[config.mk]
export PLATFORM = asap7
export DESIGN_NAME = lif_layer_sequencer
export DESIGN_NICKNAME = d
export VERILOG_FILES = /design/src/rtl/lif_pkg.sv /design/src/rtl/lif_logic.sv /design/src/rtl/lif_layer_sequencer.sv
export SDC_FILE = /design/constraint.sdc
export NUM_CORES = 1
export LEC_CHECK = 0
export ABC_AREA = 1
export BUFFER_PORTS_ARGS = -buffer_cell BUFx2_ASAP7_75t_R
export CAP_MARGIN = 20
export CELL_PAD_IN_SITES_DETAIL_PLACEMENT = 0
export CELL_PAD_IN_SITES_GLOBAL_PLACEMENT = 2
export CORE_MARGIN = 1.5
export CORE_UTILIZATION = 40
export CORNER = TC
export CTS_CLUSTER_SIZE = 20
export DETAILED_ROUTE_END_ITERATION = 10
export PLACE_DENSITY_LB_ADDON = 0.1
export SLEW_MARGIN = 15
export SYNTH_ARGS = -nofsm -noshare
export SYNTH_HDL_FRONTEND = slang
export SYNTH_HIERARCHICAL = 1
export SYNTH_MINIMUM_KEEP_SIZE = 0
export SYNTH_SLANG_ARGS = --single-unit
[constraint.sdc]
# times in ps, capacitances in fF
create_clock -name clk -period 1440 [get_ports clk]
set_input_delay 288 -clock clk [delete_from_list [all_inputs] [get_ports clk]]
set_output_delay 288 -clock clk [all_outputs]
set_load 0.5 [all_outputs]
[src/rtl/lif_pkg.sv]
// Shared types for the LIF layer sequencer: FSM state encoding and index-width helper.
package lif_pkg;

  typedef enum logic [1:0] {
    IDLE   = 2'd0,
    FETCH  = 2'd1,
    UPDATE = 2'd2,
    DONE   = 2'd3
  } state_t;

  // Index width that stays at least one bit wide for degenerate counts.
  function automatic int idx_bits(input int n);
    return (n < 2) ? 1 : $clog2(n);
  endfunction

endpackage

[src/rtl/lif_logic.sv]
// Combinational leaky integrate-and-fire update for one neuron: popcount of active weighted
// synapses, shift-based leak, saturating accumulate, threshold compare and reset-to-zero on spike.
module lif_logic #(
  parameter int n_stage     = 5,
  parameter int n_membrane  = n_stage + 2,
  parameter int n_threshold = n_membrane - 1
) (
  input  logic [(1 << n_stage)-1:0]   inputs,
  input  logic [(1 << n_stage)-1:0]   weights,
  input  logic [2:0]                  shift,
  input  logic [n_threshold-1:0]      threshold,
  input  logic signed [n_membrane-1:0] membrane,
  output logic signed [n_membrane-1:0] new_membrane,
  output logic                        is_spike
);

  localparam int N_SYN = 1 << n_stage;
  localparam int SW    = n_stage + 1;
  localparam int AW    = n_membrane + 2;
  localparam logic signed [AW-1:0] MEM_MAX = AW'((1 << (n_membrane - 1)) - 1);
  localparam logic signed [AW-1:0] MEM_MIN = ~MEM_MAX;

  logic [SW-1:0]         acc [N_SYN];
  logic [SW-1:0]         syn_count;
  logic signed [AW-1:0]  mem_ext;
  logic signed [AW-1:0]  leak;
  logic signed [AW-1:0]  syn_ext;
  logic signed [AW-1:0]  thr_ext;
  logic signed [AW-1:0]  total;
  logic signed [AW-1:0]  clamped;

  // In-place pairwise adder tree, one level per stage.
  always_comb begin
    for (int i = 0; i < N_SYN; i++) begin
      acc[i] = SW'(inputs[i] & weights[i]);
    end
    for (int s = 0; s < n_stage; s++) begin
      for (int j = 0; j < (N_SYN >> (s + 1)); j++) begin
        acc[j] = acc[2*j] + acc[2*j+1];
      end
    end
    syn_count = acc[0];
  end

  always_comb begin
    mem_ext = AW'(membrane);
    leak    = (shift == 3'd0) ? '0 : (mem_ext >>> shift);
    syn_ext = AW'($signed({1'b0, syn_count}));
    thr_ext = AW'($signed({1'b0, threshold}));
    total   = mem_ext - leak + syn_ext;
    if (total > MEM_MAX) begin
      clamped = MEM_MAX;
    end else if (total < MEM_MIN) begin
      clamped = MEM_MIN;
    end else begin
      clamped = total;
    end
    is_spike     = (clamped >= thr_ext);
    new_membrane = is_spike ? '0 : clamped[n_membrane-1:0];
  end

endmodule

[src/rtl/lif_layer_sequencer.sv]
// Shares one lif_logic datapath across a layer: per timestep, fetch each neuron's weights over
// req/ack, update its membrane in the local membrane file and collect the spike vector.
module lif_layer_sequencer
  import lif_pkg::*;
#(
  parameter int NEURONS        = 8,
  parameter int SYNAPSES       = 32,
  parameter int MEMBRANE_BITS  = $clog2(SYNAPSES) + 2,
  parameter int THRESHOLD_BITS = MEMBRANE_BITS - 1
) (
  input  logic                            clk,
  input  logic                            reset,
  input  logic                            start,
  input  logic                            clear_mem,
  input  logic [SYNAPSES-1:0]             inputs,
  input  logic [2:0]                      shift,
  input  logic [THRESHOLD_BITS-1:0]       threshold,
  output logic                            w_req,
  output logic [idx_bits(NEURONS)-1:0]    w_idx,
  input  logic                            w_ack,
  input  logic [SYNAPSES-1:0]             w_data,
  output logic                            busy,
  output logic                            done,
  output logic [NEURONS-1:0]              spikes,
  input  logic [idx_bits(NEURONS)-1:0]    rd_idx,
  output logic signed [MEMBRANE_BITS-1:0] rd_membrane
);

  localparam int IB = idx_bits(NEURONS);
  localparam logic [IB-1:0] LAST_IDX = IB'(NEURONS - 1);

  state_t                          state_q, state_d;
  logic [IB-1:0]                   idx_q, idx_d;
  logic [SYNAPSES-1:0]             inputs_q, inputs_d;
  logic [2:0]                      shift_q, shift_d;
  logic [THRESHOLD_BITS-1:0]       thr_q, thr_d;
  logic [SYNAPSES-1:0]             weights_q, weights_d;
  logic [NEURONS-1:0]              spike_acc_q, spike_acc_d;
  logic [NEURONS-1:0]              spikes_q, spikes_d;
  logic signed [MEMBRANE_BITS-1:0] mem_q [NEURONS];
  logic signed [MEMBRANE_BITS-1:0] mem_d [NEURONS];
  logic signed [MEMBRANE_BITS-1:0] new_membrane;
  logic                            is_spike;

  lif_logic #(
    .n_stage    ($clog2(SYNAPSES)),
    .n_membrane (MEMBRANE_BITS),
    .n_threshold(THRESHOLD_BITS)
  ) u_lif (
    .inputs      (inputs_q),
    .weights     (weights_q),
    .shift       (shift_q),
    .threshold   (thr_q),
    .membrane    (mem_q[idx_q]),
    .new_membrane(new_membrane),
    .is_spike    (is_spike)
  );

  always_ff @(posedge clk or posedge reset) begin
    if (reset) begin
      state_q <= IDLE;
    end else begin
      state_q <= state_d;
    end
  end

  always_comb begin
    state_d = state_q;
    unique case (state_q)
      IDLE:    if (start) state_d = FETCH;
      FETCH:   if (w_ack) state_d = UPDATE;
      UPDATE:  state_d = (idx_q == LAST_IDX) ? DONE : FETCH;
      DONE:    state_d = IDLE;
      default: state_d = IDLE;
    endcase
  end

  // The spike vector is forwarded during DONE so it is valid on the done pulse itself.
  always_comb begin
    w_req  = (state_q == FETCH);
    w_idx  = (state_q == FETCH) ? idx_q : '0;
    busy   = (state_q != IDLE);
    done   = (state_q == DONE);
    spikes = (state_q == DONE) ? spike_acc_q : spikes_q;
  end

  always_comb begin
    idx_d       = idx_q;
    inputs_d    = inputs_q;
    shift_d     = shift_q;
    thr_d       = thr_q;
    weights_d   = weights_q;
    spike_acc_d = spike_acc_q;
    spikes_d    = spikes_q;
    mem_d       = mem_q;
    case (state_q)
      IDLE: begin
        if (clear_mem) begin
          for (int n = 0; n < NEURONS; n++) mem_d[n] = '0;
        end
        if (start) begin
          idx_d       = '0;
          inputs_d    = inputs;
          shift_d     = shift;
          thr_d       = threshold;
          spike_acc_d = '0;
        end
      end
      FETCH: if (w_ack) weights_d = w_data;
      UPDATE: begin
        mem_d[idx_q]       = new_membrane;
        spike_acc_d[idx_q] = is_spike;
        if (idx_q != LAST_IDX) idx_d = idx_q + IB'(1);
      end
      DONE:    spikes_d = spike_acc_q;
      default: ;
    endcase
  end

  always_ff @(posedge clk or posedge reset) begin
    if (reset) begin
      idx_q       <= '0;
      inputs_q    <= '0;
      shift_q     <= '0;
      thr_q       <= '0;
      weights_q   <= '0;
      spike_acc_q <= '0;
      spikes_q    <= '0;
      for (int n = 0; n < NEURONS; n++) mem_q[n] <= '0;
    end else begin
      idx_q       <= idx_d;
      inputs_q    <= inputs_d;
      shift_q     <= shift_d;
      thr_q       <= thr_d;
      weights_q   <= weights_d;
      spike_acc_q <= spike_acc_d;
      spikes_q    <= spikes_d;
      for (int n = 0; n < NEURONS; n++) mem_q[n] <= mem_d[n];
    end
  end

  assign rd_membrane = (int'(rd_idx) < NEURONS) ? mem_q[rd_idx] : '0;

endmodule

==> run metrics, run 1 <==
largest net degree at the start of global routing 92; Period Utilization, post-route 0.928; Clock Pin Slew Worst Setup and Hold Paths 16 ps; CP startpoint kind flip-flop; Netlist cell types 37; CTS tree done; crit-path max cell delay between 70 and 80 ps; share of post-route cells with drive strength above 1 0.212; Worst EP arrival 1402 ps; most common cell after layout, fill and taps aside INVx1; FMAX 749 MHz; DR vias a little over 10000; Bufs and invs on worst path 9; clk_skew 7.25 ps; asr flop ratio synth 1.00; Gate Count Post-Synth roughly 1200; Die H between 20 and 25 um; Clk Latency, worst-skew pair around 89 ps; GRT Total Usage 0.0864; max cap viols 0; Critical Path Sink Type flip-flop; io pins approximately 100; CP Max Fanout 9; fin. max-slew vios 0; post-synth top area cell DFFASRHQNx1; Overflow after GRT 0; top cells by area, synth DFFASRHQNx1 37%, OAI21x1 11%, NAND2x1 10%; TNS Setup 0 ps; M2 wire length between 1.5 and 2 mm; top_reg_cell synth DFFASRHQNx1; RSZ-0062 raised after global routing false; Multi-input gate area ~82 um2; I/O Buffers 101; core area around 380 um2; fin util 0.454; Syn-to-layout area delta 12.4%; Crit path max-delay family adder cells; Area after DPL approximately 170 um2; final hold vios 0; Clock Path Buffers 2; CTS Hold Bufs 0; # rows 72; drt via density 6.57; min Tclk post-route roughly 1300 ps; #FFs+latches synth 150; synthesized area 154 um2; R2R setup slack roughly 100 ps; Starting DRT DRC Count between 150 and 200; GP Congestion 0.570; Pre-Repair DR Iteration Count 4; per-cell routed wire length 2.24 um; outcome finished clean; hold_ws between 50 and 60 ps; total detailed-routing wirelength roughly 3.5 mm; M4 wire len between 200 and 300 um; register area share after synthesis 0.369; most frequent cells in the layout 186 x INVx1, 182 x NAND2x1, 150 x DFFASRHQNx1, 150 x TIEHIx1, 146 x OAI21x1; WS Path Type flip-flop to flip-flop; Slew headroom 0.251; nets about 1500; Yosys warning count 33; Die Span X around 23 um; CTS Buf Count 17; setup violators final 0; Register Area roughly 57 um2; die area around 510 um2; Slowest cell on crit path FAx1; WP data required 1506 ps; Post CTS Setup Buffer Count 0; first-pass GRT wire length approximately 5.4 mm; clk sink count 150; number of global-route vias before repair ~9500; H-tree Lvls 4; antenna cells 0; Antenna Nets Post-Route 0; Residual DRC 0; routed wl M3 about 1.7 mm; fillcell total around 2200; cell repeated most along the worst path FAx1; HPWL Detailed 2.63 mm; Starting Density 0.404; syn_area_per_cell between 0.1 and 0.15 um2; post_cts resized 0; Clock Root Buffer BUFx4; post-synth top area share 0.369; fin area 173 um2; Worst-Margin Slew around 240 ps; worst hold path class flip-flop to flip-flop
==> worst paths after layout <==
check                              startpoint              to  cells past startpoint
worst max-delay path            weights_q[31]  spike_acc_q[3]                     38
worst min register to register      mem_q[27]       mem_q[27]                      1
worst max register to register  weights_q[31]  spike_acc_q[3]                     38
min in group asynchronous               reset    weights_q[4]                      2
max in group asynchronous               reset        thr_q[0]                      5
worst min-delay path                mem_q[27]       mem_q[27]                      1
==> cells by family after synthesis <==
group                    Yosys count  share of synthesized area
buffers and inverters            264                     0.0959
AO/OA/AOI/OAI                    325                      0.227
adder cells (fa/ha/maj)           33                     0.0433
flip-flops                       150                      0.369
other                              1                   0.000284
XOR/XNOR                          21                     0.0221
AND/OR/NAND/NOR                  409                      0.242
==> per-layer routing <==
layer | global-route usage | share of wire
M5 | 0.0226 | 0.025
M3 | 0.161 | 0.47
M2 | 0.214 | 0.43
M4 | 0.0274 | 0.075
M6 | 0 | 0
M7 | 0 | 0
==> synthesized netlist by cell type (6+ instances only) <==
| cell type | number |
|---|---|
| BUFx6f | 7 |
| DFFASRHQNx1 | 150 |
| FAx1 | 32 |
| OAI21x1 | 146 |
| AND3x1 | 18 |
| NAND2x1 | 182 |
| NOR2x1 | 81 |
| OA21x2 | 6 |
| BUFx2 | 40 |
| AO21x1 | 99 |
| AOI21x1 | 69 |
| INVx2 | 14 |
| AND2x2 | 88 |
| OR2x2 | 15 |
| INVx1 | 187 |
| XOR2x2 | 16 |
==> final cells by class <==
cell class / count / area share
Inverter: 206 / 0.0546
Clock buffer: 21 / 0.0229
Clock inverter: 10 / 0.00514
Sequential cell: 150 / 0.328
Tap cell: 144 / 0.0243
Timing Repair Buffer: 110 / 0.0511
Tie cell: 150 / 0.0379
Multi-Input combinational cell: 788 / 0.476
==> flip-flops by register name (all words and copies together), names as in the netlist <==
register and flops:
mem_q 56, inputs_q 32, weights_q 32, spike_acc_q 8, spikes_q 8, thr_q 6, idx_q 3, shift_q 3
state_q 2
==> per-stage QoR <==
stage	worst slack (ps)	cells
after floorplan	203	1352
after global placement	113	1546
after detailed placement	91.4	1546
after CTS	90.7	1577
after global routing	23.8	1579
final	104	1579
Power of run 1 is left out: the tool's default activity adds up to more than one toggle a clock period on the data nets, which glitch-free logic cannot reach.
==> run 2: changes to the inputs <==
==> constraint.sdc (replaced) <==
# times in ps, capacitances in fF
create_clock -name clk -period 1530 [get_ports clk]
set_input_delay 306 -clock clk [delete_from_list [all_inputs] [get_ports clk]]
set_output_delay 306 -clock clk [all_outputs]
set_load 10 [all_outputs]
==> run 2 against run 1 <==
Compared with the run above: sequential share of layout area about the same; clock-buffer cell count unchanged; critical path depth is 1 lower; highest routed layer unchanged; final cell count down 0.19%; flip-flop and latch count stayed put; final area shrank 0.14%; setup slack gained 65 ps; non-clock buffer count is 4 lower; die area unchanged; maximum frequency shrank 1.9%; wire length grew 2.0%.
==> run metrics, run 2 (same netlist as run 1, synthesis figures left out) <==
Crit path max-delay family adder cells; CP startpoint kind flip-flop; core area roughly 380 um2; RSZ-0062 raised after global routing false; Starting Density 0.404; Hold Path Origin mem_q[38]; clk sink count 150; Slowest cell on crit path FAx1; Clock Pin Slew Worst Setup and Hold Paths roughly 18 ps; H-tree Lvls 4; crit path from weights_q[31]; drt via density 6.64; Overflow after GRT 0; Bufs and invs on worst path 8; Critical Path Sink Type flip-flop; nets 1532; first-pass GRT wire length approximately 5.5 mm; largest net degree at the start of global routing 87; Antenna Nets Post-Route 0; crit-path max cell delay between 70 and 80 ps; I/O Buffers approximately 100; most frequent cells in the layout 186 x INVx1, 182 x NAND2x1, 150 x DFFASRHQNx1, 150 x TIEHIx1, 146 x OAI21x1; Die Span X between 20 and 25 um; post_cts resized 0; Worst EP arrival 1427 ps; TNS Setup 0 ps; Post CTS Setup Buffer Count 0; cell repeated most along the worst path FAx1; CTS Buf Count 17; r2r startpoint weights_q[31]; WP data required around 1600 ps; die area roughly 510 um2; WS Path Type flip-flop to flip-flop; Syn-to-layout area delta 12.2%; most common cell after layout, fill and taps aside INVx1; max reg flops 56; Period Utilization, post-route 0.890; Starting DRT DRC Count just under 200; largest reg by FF count mem_q; max cap viols 0; Pre-Repair DR Iteration Count 4; CTS tree done; Die H 22.6 um; worst hold path class flip-flop to flip-flop; Residual DRC 0; Clock Path Buffers 2; DR vias 10500; hold_ws 55.7 ps; number of global-route vias before repair about 9600; GRT Total Usage 0.0873; outcome finished clean; setup violators final 0; CTS Hold Bufs 0; GP Congestion approximately 0.56; antenna cells 0; Worst-Margin Slew between 200 and 250 ps; min Tclk post-route between 1000 and 1500 ps; Clk Latency, worst-skew pair 88 ps; Clock Root Buffer BUFx4; Slew headroom 0.265; fin. max-slew vios 0; io pins just over 100; final hold vios 0; largest registers mem_q x56, inputs_q x32, weights_q x32; # rows 72; HPWL Detailed 2.63 mm; per-cell routed wire length between 2 and 2.5 um; total detailed-routing wirelength 3.61 mm; clk_skew between 6 and 7 ps; CP Max Fanout 12; share of post-route cells with drive strength above 1 0.210; FMAX 735 MHz
run 2: cell types whose count changed in the layout (fill, tap and decap cells not counted):
cell          previous run  this run
BUFx3                    7         4
INVx4                    7         4
BUFx10                  16        18
BUFx24                   2         0
CKINVDCx5p33             0         2
INVx5                    1         3
BUFx2                  102       101
BUFx6f                   0         1
BUFx8                    3         2
run 2: final timing paths:
path                                  end  slack (ps)  cells after the start
max                        spike_acc_q[0]         169                     37
min                             mem_q[38]          56                      1
max reg2reg                spike_acc_q[0]         169                     37
min reg2reg                     mem_q[38]          56                      1
max in group asynchronous       mem_q[43]        1143                      3
min in group asynchronous     inputs_q[8]         239                      2
run 2: final cells by class:
class,count,area [um2]
clock buffers,21,4.13
tie cells,150,6.56
flip-flops and latches,150,56.9
repair buffers,106,7.86
well taps,144,4.20
multi-input cells,788,82.3
fillers,2164,208
inverters,206,9.45
clock inverters,11,1.47
run 2: through the flow:
| stage | utilization | std cells | instance area, um2 | setup WS [ps] |
|---|---|---|---|---|
| 2_1_floorplan | - | 1352 | 161 | 293 |
| 3_3_place_gp | 0.439 | 1544 | 167 | 171 |
| 3_5_place_dp | 0.439 | 1544 | 167 | 161 |
| 4_1_cts | 0.454 | 1576 | 173 | 159 |
| 5_1_grt | 0.454 | 1576 | 173 | 85.5 |
| 6_report | 0.454 | 1576 | 173 | 169 |
run 2: layer usage:
metal	global-route usage	up-vias	wire length [um]
M7	0	-	0
M6	0	0	0
M5	0.0201	0	76
M4	0.0270	70	277
M3	0.168	441	1710
M2	0.213	6019	1550
M1	-	3933	-
Power of run 2 is left out for the same reason.
